`config.mk`:
```
export PLATFORM = ihp-sg13g2
export DESIGN_NAME = load_store_unit
export DESIGN_NICKNAME = d
export VERILOG_FILES = /design/src/rtl/load_store_unit.sv
export SDC_FILE = /design/constraint.sdc
export NUM_CORES = 1
export LEC_CHECK = 0
export BUFFER_PORTS_ARGS = -buffer_cell sg13g2_buf_2
export CORE_AREA = 20 20 215 218
export CTS_BUF_LIST = sg13g2_buf_4
export DETAILED_ROUTE_END_ITERATION = 10
export DIE_AREA = 0 0 235 238
export SETUP_SLACK_MARGIN = 0.15
export SYNTH_ARGS = -nofsm -noshare
export SYNTH_HDL_FRONTEND = slang
export SYNTH_SLANG_ARGS = --single-unit
```
`constraint.sdc`:
```
create_clock -name clk -period 1.85 [get_ports clk]
set_clock_uncertainty 0.1 [all_clocks]
set_input_delay 0.0925 -clock clk [delete_from_list [all_inputs] [get_ports clk]]
set_output_delay 0.0925 -clock clk [all_outputs]
set_load 0.01 [all_outputs]
```
`src/rtl/load_store_unit.sv`:
```
// RV32I load/store unit: one outstanding access, single-beat memory handshake and a cycle timeout.
// Build option: define LSU_MISALIGN_TRAP_EN to turn misaligned half/word accesses into error responses.
module load_store_unit #(
    parameter int unsigned TIMEOUT = 15
) (
    input  logic        clk,
    input  logic        rst,
    input  logic        req_valid,
    output logic        req_ready,
    input  logic        req_we,
    input  logic [2:0]  req_funct3,
    input  logic [31:0] req_addr,
    input  logic [31:0] req_wdata,
    output logic        rsp_valid,
    output logic [31:0] rsp_rdata,
    output logic        rsp_err,
    output logic        mem_valid,
    input  logic        mem_ready,
    output logic        mem_we,
    output logic [3:0]  mem_be,
    output logic [31:0] mem_addr,
    output logic [31:0] mem_wdata,
    input  logic        mem_rvalid,
    input  logic [31:0] mem_rdata
);

    typedef enum logic [1:0] {
        IDLE  = 2'd0,
        ISSUE = 2'd1,
        WAIT  = 2'd2,
        RESP  = 2'd3
    } state_t;

    localparam logic [7:0] TMO_C = TIMEOUT[7:0];

    state_t      state_r;
    logic        we_r;
    logic [2:0]  funct3_r;
    logic [1:0]  off_r;
    logic [7:0]  cnt_r;
    logic        ready_r;
    logic        mem_valid_r;
    logic        mem_we_r;
    logic [3:0]  mem_be_r;
    logic [31:0] mem_addr_r;
    logic [31:0] mem_wdata_r;
    logic        rsp_valid_r;
    logic [31:0] rsp_rdata_r;
    logic        rsp_err_r;

    logic        req_ok_s;
    logic        misalign_s;
    logic        start_ok_s;
    logic        hit_s;
    logic        tmo_s;

    function automatic logic f3_legal(input logic we, input logic [2:0] f3);
        logic ok;
        case (f3)
            3'b000, 3'b001, 3'b010: ok = 1'b1;
            3'b100, 3'b101:         ok = ~we;
            default:                ok = 1'b0;
        endcase
        return ok;
    endfunction

    // Halves only look at addr[1], words at neither address bit.
    function automatic logic [1:0] lane_off(input logic [1:0] size, input logic [1:0] off);
        logic [1:0] lo;
        case (size)
            2'b00:   lo = off;
            2'b01:   lo = {off[1], 1'b0};
            default: lo = 2'b00;
        endcase
        return lo;
    endfunction

    function automatic logic [3:0] be_f(input logic we, input logic [1:0] size, input logic [1:0] off);
        logic [3:0] be;
        if (!we) begin
            be = 4'b1111;
        end else begin
            case (size)
                2'b00:   be = 4'b0001 << off;
                2'b01:   be = 4'b0011 << {off[1], 1'b0};
                default: be = 4'b1111;
            endcase
        end
        return be;
    endfunction

    function automatic logic [31:0] wdata_f(input logic [1:0] size, input logic [31:0] d);
        logic [31:0] w;
        case (size)
            2'b00:   w = {4{d[7:0]}};
            2'b01:   w = {2{d[15:0]}};
            default: w = d;
        endcase
        return w;
    endfunction

    function automatic logic [31:0] load_f(input logic [2:0] f3, input logic [1:0] off,
                                           input logic [31:0] word);
        logic [31:0] lane;
        logic [31:0] res;
        lane = word >> {lane_off(f3[1:0], off), 3'b000};
        case (f3)
            3'b000:  res = {{24{lane[7]}}, lane[7:0]};
            3'b001:  res = {{16{lane[15]}}, lane[15:0]};
            3'b100:  res = {24'd0, lane[7:0]};
            3'b101:  res = {16'd0, lane[15:0]};
            default: res = lane;
        endcase
        return res;
    endfunction

    // Request legality plus the per-cycle handshake and timeout conditions
    always_comb begin
        req_ok_s   = f3_legal(req_we, req_funct3);
        misalign_s = 1'b0;
`ifdef LSU_MISALIGN_TRAP_EN
        if (req_funct3[1:0] == 2'b01) begin
            misalign_s = req_addr[0];
        end else if (req_funct3[1:0] == 2'b10) begin
            misalign_s = |req_addr[1:0];
        end else begin
            misalign_s = 1'b0;
        end
`endif
        start_ok_s = req_ok_s & ~misalign_s;
        hit_s      = mem_valid_r & mem_ready;
        tmo_s      = (cnt_r + 8'd1) == TMO_C;
    end

    // Transaction FSM with all outputs registered alongside the state
    always_ff @(posedge clk) begin
        if (rst) begin
            state_r     <= IDLE;
            we_r        <= 1'b0;
            funct3_r    <= 3'd0;
            off_r       <= 2'd0;
            cnt_r       <= 8'd0;
            ready_r     <= 1'b1;
            mem_valid_r <= 1'b0;
            mem_we_r    <= 1'b0;
            mem_be_r    <= 4'd0;
            mem_addr_r  <= 32'd0;
            mem_wdata_r <= 32'd0;
            rsp_valid_r <= 1'b0;
            rsp_rdata_r <= 32'd0;
            rsp_err_r   <= 1'b0;
        end else begin
            case (state_r)
                IDLE: begin
                    if (req_valid && ready_r) begin
                        we_r     <= req_we;
                        funct3_r <= req_funct3;
                        off_r    <= req_addr[1:0];
                        ready_r  <= 1'b0;
                        if (start_ok_s) begin
                            state_r     <= ISSUE;
                            cnt_r       <= 8'd0;
                            mem_valid_r <= 1'b1;
                            mem_we_r    <= req_we;
                            mem_be_r    <= be_f(req_we, req_funct3[1:0], req_addr[1:0]);
                            mem_addr_r  <= {req_addr[31:2], 2'b00};
                            mem_wdata_r <= req_we ? wdata_f(req_funct3[1:0], req_wdata) : 32'd0;
                        end else begin
                            state_r     <= RESP;
                            rsp_valid_r <= 1'b1;
                            rsp_err_r   <= 1'b1;
                            rsp_rdata_r <= 32'd0;
                        end
                    end
                end
                ISSUE: begin
                    if (hit_s || tmo_s) begin
                        mem_valid_r <= 1'b0;
                        mem_we_r    <= 1'b0;
                        mem_be_r    <= 4'd0;
                        mem_addr_r  <= 32'd0;
                        mem_wdata_r <= 32'd0;
                    end
                    // A store completes on acceptance; a load still needs its data beat.
                    if (hit_s && we_r) begin
                        state_r     <= RESP;
                        rsp_valid_r <= 1'b1;
                        rsp_err_r   <= 1'b0;
                        rsp_rdata_r <= 32'd0;
                    end else if (tmo_s) begin
                        state_r     <= RESP;
                        rsp_valid_r <= 1'b1;
                        rsp_err_r   <= 1'b1;
                        rsp_rdata_r <= 32'd0;
                    end else if (hit_s) begin
                        state_r <= WAIT;
                        cnt_r   <= cnt_r + 8'd1;
                    end else begin
                        cnt_r <= cnt_r + 8'd1;
                    end
                end
                WAIT: begin
                    if (mem_rvalid) begin
                        state_r     <= RESP;
                        rsp_valid_r <= 1'b1;
                        rsp_err_r   <= 1'b0;
                        rsp_rdata_r <= load_f(funct3_r, off_r, mem_rdata);
                    end else if (tmo_s) begin
                        state_r     <= RESP;
                        rsp_valid_r <= 1'b1;
                        rsp_err_r   <= 1'b1;
                        rsp_rdata_r <= 32'd0;
                    end else begin
                        cnt_r <= cnt_r + 8'd1;
                    end
                end
                RESP: begin
                    state_r     <= IDLE;
                    ready_r     <= 1'b1;
                    rsp_valid_r <= 1'b0;
                    rsp_err_r   <= 1'b0;
                    rsp_rdata_r <= 32'd0;
                end
                default: begin
                    state_r     <= IDLE;
                    ready_r     <= 1'b1;
                    mem_valid_r <= 1'b0;
                    rsp_valid_r <= 1'b0;
                    rsp_err_r   <= 1'b0;
                    rsp_rdata_r <= 32'd0;
                end
            endcase
        end
    end

    // ready_r sits at 1 through reset so acceptance resumes the first cycle rst is low.
    assign req_ready = ready_r & ~rst;
    assign rsp_valid = rsp_valid_r;
    assign rsp_rdata = rsp_rdata_r;
    assign rsp_err   = rsp_err_r;
    assign mem_valid = mem_valid_r;
    assign mem_we    = mem_we_r;
    assign mem_be    = mem_be_r;
    assign mem_addr  = mem_addr_r;
    assign mem_wdata = mem_wdata_r;

endmodule
```
==> results of run 1 <==
[cell usage in the layout, fill, tap and decap left out, types with 2 or more instances in the layout]
cell             n
a21o_1          13
a21oi_1         23
a221oi_1         2
a22oi_1         18
and2_1          22
and4_1           2
buf_1           53
buf_2          215
buf_4           51
dfrbpq_1       119
dlygate4sd3_1  106
inv_1           92
mux2_1          19
mux4_1           7
nand2_1        118
nand2b_1         2
nand3_1         30
nand3b_1         3
nand4_1          4
nor2_1           8
nor2b_1         25
nor3_1           3
nor3_2           3
nor4_1           2
o21ai_1        121
or2_1            3
tiehi          119
tielo            2
[path summary, 6_finish.rpt]
check | endpoint | slack (ns) | cells after the start
min | rsp_rdata[1] | 0.04 | 4
max reg2reg | mem_addr[4] | 0.26 | 8
min reg2reg | mem_addr[12] | 0.20 | 2
max | mem_addr[4] | 0.26 | 8
[logic make-up (layout without fill, tap and decap cells)]
| logic type | count (synthesis) | count (layout) | share of synthesized area [%] |
|---|---|---|---|
| simple gates | 229 | 229 | 17.1 |
| compound gates | 179 | 179 | 15.3 |
| other cells | 2 | 121 | 0.129 |
| mux | 26 | 26 | 5.43 |
| flops | 119 | 119 | 51.8 |
| xor+xnor | 2 | 2 | 0.258 |
| buf+inv | 129 | 518 | 10.1 |
[flip-flops by register name (all words and copies together), names as in the netlist, 2 cells and up]
signal and cells:
cnt_r 8, off_r 2, rsp_rdata 32, mem_be 4
state_r 2, funct3_r 3, mem_addr 30, mem_wdata 32
[layer usage]
metal	track usage, %	part of all wire, %	vias to the layer above
Metal1	-	-	3267
Metal4	0.308	4.0	0
Metal2	17.5	52	2732
Metal5	0	0	-
Metal3	11.3	44	154
[report_power, final]
part | total [W] | switching [W] | internal, W
Sequential | 0.00400 | 0.000132 | 0.00386
Clock | 0.00170 | 0.000723 | 0.000978
Combinational | 0.00152 | 0.000830 | 0.000694
Total | 0.00722 | 0.00169 | 0.00554
[worst max-delay path: cells and delay by family, from the launching register on]
kind	cells	cell delay (ns)
AO/OA/AOI/OAI	3	0.44
buffers and inverters	3	0.39
flip-flops	1	0.23
AND/OR/NAND/NOR	2	0.29
[cell type report]
class	instances	area (µm²)	area share, %
Sequential cell	119	5830	35.7
Multi-Input combinational cell	436	4290	26.3
Timing Repair Buffer	377	4120	25.2
Tie cell	121	878	5.38
Clock buffer	49	711	4.36
Inverter	83	452	2.77
Clock inverter	9	49.0	0.300
[stage by stage]
step	hold WS (ns)	utilization [%]	total power, W	instance area (µm²)
2_1_floorplan	0.0880	-	0.00502	12100
3_3_place_gp	0.146	36.8	0.00537	13800
3_5_place_dp	0.154	36.8	0.00539	13800
4_1_cts	0.0121	43.4	0.00726	16300
5_1_grt	0.00973	43.6	0.00759	16300
6_report	0.0413	43.6	0.00722	16300
[what timing repair did]
action / 4_1_cts / 5_1_grt
resized for setup: 0 / 2
hold endpoints to repair: 108 / 1
setup buffers: 0 / 4
setup endpoints to repair: 0 / 54
hold buffers: 105 / 1
==> flow_summary.toml, run 1 <==
[run_status]
status = "finished with violations"
violations = "fanout limit"

[placement]
placed_cells = 1026
post-dp-hpwl_um = 23200
portBuffers = 207
post-place-ws_ns = 0.225
gp_congestion = 0.587

[worst_hold_path]
hp-class = "in -> reg"
hp-start = "mem_rdata[1]"

[route]
ant_nets = 0
wl_metal3_um = 13400
drt_first_iter_violations = 329
via_count = 6153
drt-pass1-iter-count = 4
wl_per_cell_um = 25.6
wl_um = 30600
drc_errors = 0
drt-metal2-wl_um = 15900
drt-vias-per-instance = 5.15
wl_metal4_um = 1220

[die]
die_h_um = 238
core-area_um2 = 37500
dieArea_um2 = 55900
rows = 51
chipWidth_um = 235
n_tap_cell = 0
initial_core_util_pct = 30.1
ios = 210

[worst_setup_path]
crit_chain = "nor2b_1 -> nand4_1 -> buf_2 -> a22oi_1 -> a21o_2 -> buf_8 -> buf_1 -> o21ai_1"
worstPathRequired_ns = 2.00
reg2reg_from = "cnt_r[1]"
worstPathArrival_ns = 1.73
cp_max_fo = 8
crit_type = "reg -> reg"
worstSetupStartpoint = "cnt_r[1]"
cp_slowest_stage_delay_ns = 0.23
crit_path_end_kind = "flop"
startpoint_type = "flop"
cpMaxStageDelayCell = "dfrbpq_1"

[timing]
hold_viol_final = 0
layout_setup_ws_ns = 0.263
tightest_slew_ns = 0.565
drv_fanout = 1
finalCritPeriodShare_pct = 85.8
fmax_mhz = 630
slew_viol_final = 0
rsz0062_at_grt = "false"
period_minus_slack_ns = 1.59
setup_tns_ns = 0
slew-limit-headroom_pct = 77.5
setup_viol = 0

[yosys]
yosys_warnings = 1
synth-main-ff-cell = "dfrbpq_1"
syn_area_um2 = 11300
synth_area_leaders = "dfrbpq_1 (52%), o21ai_1 (9.7%), nand2_1 (7.6%)"
yosysMostFrequentCell = "o21ai_1"
synth.avg_cell_area_um2 = 16.4
synth.distinct_cells = 36
synth_seq_cells = 119
synth_top_cell_area_share_pct = 51.8
synth-seq-area-share_pct = 51.8
netlist_instances = 686
synth_top_area_cell = "dfrbpq_1"
netlist_top_cells_count = "o21ai_1 (121), dfrbpq_1 (119), nand2_1 (118)"

[job]
max_cap_viol_count = 0

[global_routing]
grt_pass1_wl_um = 45400
grt_pass1_vias = 6435
grt_max_degree = 17
track_usage_pct = 7.12
antenna_found_initial = 0
grt_overflow = 0

[finish]
layout.nets = 1292
fill_cells = 2289
finalNonFillerCells = 1194
n_antenna_cell = 0
drive_gt1_share_pct = 22.9
areaGrowthSynthToFinish_pct = 45.0

[clocking]
clkSinkCount = 119
cts_tree = "built"
cts-root-buf = "buf_4"
clkSlewWorstSetupHoldPaths_ns = 0.04
insertion_delay_ns = 0.37
clockBufferDepth = 3
cts_inserted_buffers = 49
cts_max_level = 5

[power_and_ir_drop]
ir_drop_uv = 4470
leakage_nw = 1420
power_density_nw_per_um2 = 442
(Power assumes the default switching activity.)
==> run 2: changes to the inputs <==
GPL_TIMING_DRIVEN = 0   (was default)
==> flow_summary.toml, run 2 (synthesized netlist as in run 1, its figures left out) <==
[run_status]
status = "finished with violations"
violations = "fanout limit, setup timing"

[global_routing]
grt_pass1_vias = 6597
grt_overflow = 0
grt_pass1_wl_um = 49000
antenna_found_initial = 0
grt_max_degree = 17
track_usage_pct = 7.75

[clocking]
cts-root-buf = "buf_4"
cts_max_level = 5
insertion_delay_ns = 0.38
clockBufferDepth = 3
clkSinkCount = 119
cts_inserted_buffers = 49
clkSlewWorstSetupHoldPaths_ns = 0.04
cts_tree = "built"

[die]
n_tap_cell = 0
die_h_um = 238
dieArea_um2 = 55900
chipWidth_um = 235
rows = 51
core-area_um2 = 37500
ios = 210
initial_core_util_pct = 30.1

[job]
max_cap_viol_count = 0

[placement]
post-dp-hpwl_um = 25000
placed_cells = 1045
portBuffers = 206
gp_congestion = 0.591
post-place-ws_ns = -0.417
postPlaceCellArea_um2 = 14200

[worst_hold_path]
hp-start = "req_funct3[0]"
hp-class = "in -> reg"

[timing]
drv_fanout = 1
period_minus_slack_ns = 1.86
finalCritPeriodShare_pct = 100
fmax_mhz = 539
hold_viol_final = 0
slew-limit-headroom_pct = 89.6
layout_setup_ws_ns = -0.00613
slew_viol_final = 0
setup_viol = 2
tightest_slew_ns = 0.261
rsz0062_at_grt = "true"

[route]
drc_errors = 0
drt-vias-per-instance = 5.21
drt_first_iter_violations = 335
wl_um = 33900
drt-pass1-iter-count = 4
ant_nets = 0
via_count = 6581
wl_per_cell_um = 26.8

[finish]
drive_gt1_share_pct = 26.2
final_common_cell = "buf_2"
n_antenna_cell = 0
finalNonFillerCells = 1263
fin_util_pct = 47.2
final_cell_mix = "buf_2 (235), o21ai_1 (121), tiehi (119), dfrbpq_1 (117), nand2_1 (116)"
fin_area_um2 = 17700
areaGrowthSynthToFinish_pct = 57.0
layout.nets = 1361

[worst_setup_path]
startpoint_type = "flop"
crit_type = "reg -> reg"
cp_max_fo = 6
worstPathArrival_ns = 2.01
reg2reg_from = "cnt_r[1]"
worstPathRequired_ns = 2.00
crit_path_end_kind = "flop"
worstSetupStartpoint = "cnt_r[1]"

[power_and_ir_drop]
power_density_nw_per_um2 = 448
leakage_nw = 1380
ir_drop_uv = 8330
-- run 2: repair_timing --
item | in CTS | in global routing
pin swaps | 5 | 15
hold buffers | 113 | 3
endpoints found under the setup margin | 88 | 83
setup buffers | 23 | 22
gates resized for setup | 25 | 39
endpoints found under the hold margin | 110 | 3
-- run 2: report_power, final --
group / internal (W) / switching, W
clock network: 0.000979 / 0.000757
registers: 0.00386 / 0.000107
logic: 0.00119 / 0.00103
total: 0.00603 / 0.00189
-- run 2: path summary, 6_finish.rpt --
kind                  end  slack, ns  cells after the start
min reg2reg  mem_addr[24]       0.20                      2
max               rsp_err     -0.006                     18
max reg2reg       rsp_err     -0.006                     18
min             mem_valid       0.12                      5
-- run 2: through the flow --
stage	power, W	hold slack (ns)	TNS (ns)
finish	0.00792	0.122	-0.0110
global route	0.00829	0.103	-0.280
CTS	0.00764	0.00191	0
detailed placement	0.00566	0.157	-16.67
global placement	0.00555	0.152	0
floorplan	0.00502	0.0880	0
-- run 2: area by class of cell --
class | instances | area (µm²)
Fill cell | 2170 | 19800
Sequential cell | 119 | 5830
Timing Repair Buffer | 400 | 4700
Multi-Input combinational cell | 436 | 4330
Tie cell | 121 | 878
Buffer | 46 | 722
Clock buffer | 49 | 711
Inverter | 83 | 454
Clock inverter | 9 | 49.0
-- run 2: worst max-delay path, cell delays in order, from the launching register on --
cell      delay, ns
dfrbpq_1       0.23
nor2b_1        0.14
nand4_1        0.16
buf_1          0.10
buf_1          0.07
buf_1          0.07
buf_1          0.07
buf_1          0.06
buf_1          0.06
buf_1          0.07
buf_1          0.07
buf_2          0.08
buf_2          0.07
buf_1          0.06
buf_1          0.06
buf_2          0.08
nand2_2        0.04
a21oi_2        0.07
nor3_2         0.08
-- run 2: metal layers --
metal | wire length (µm) | vias up | global-route usage (%) | share of wire (%)
Metal4 | 1380 | 4 | 0.0231 | 4.1
Metal5 | 29 | - | 0 | 0.086
Metal1 | - | 3410 | - | -
Metal3 | 14900 | 201 | 12.4 | 44
Metal2 | 17600 | 2966 | 19.2 | 52
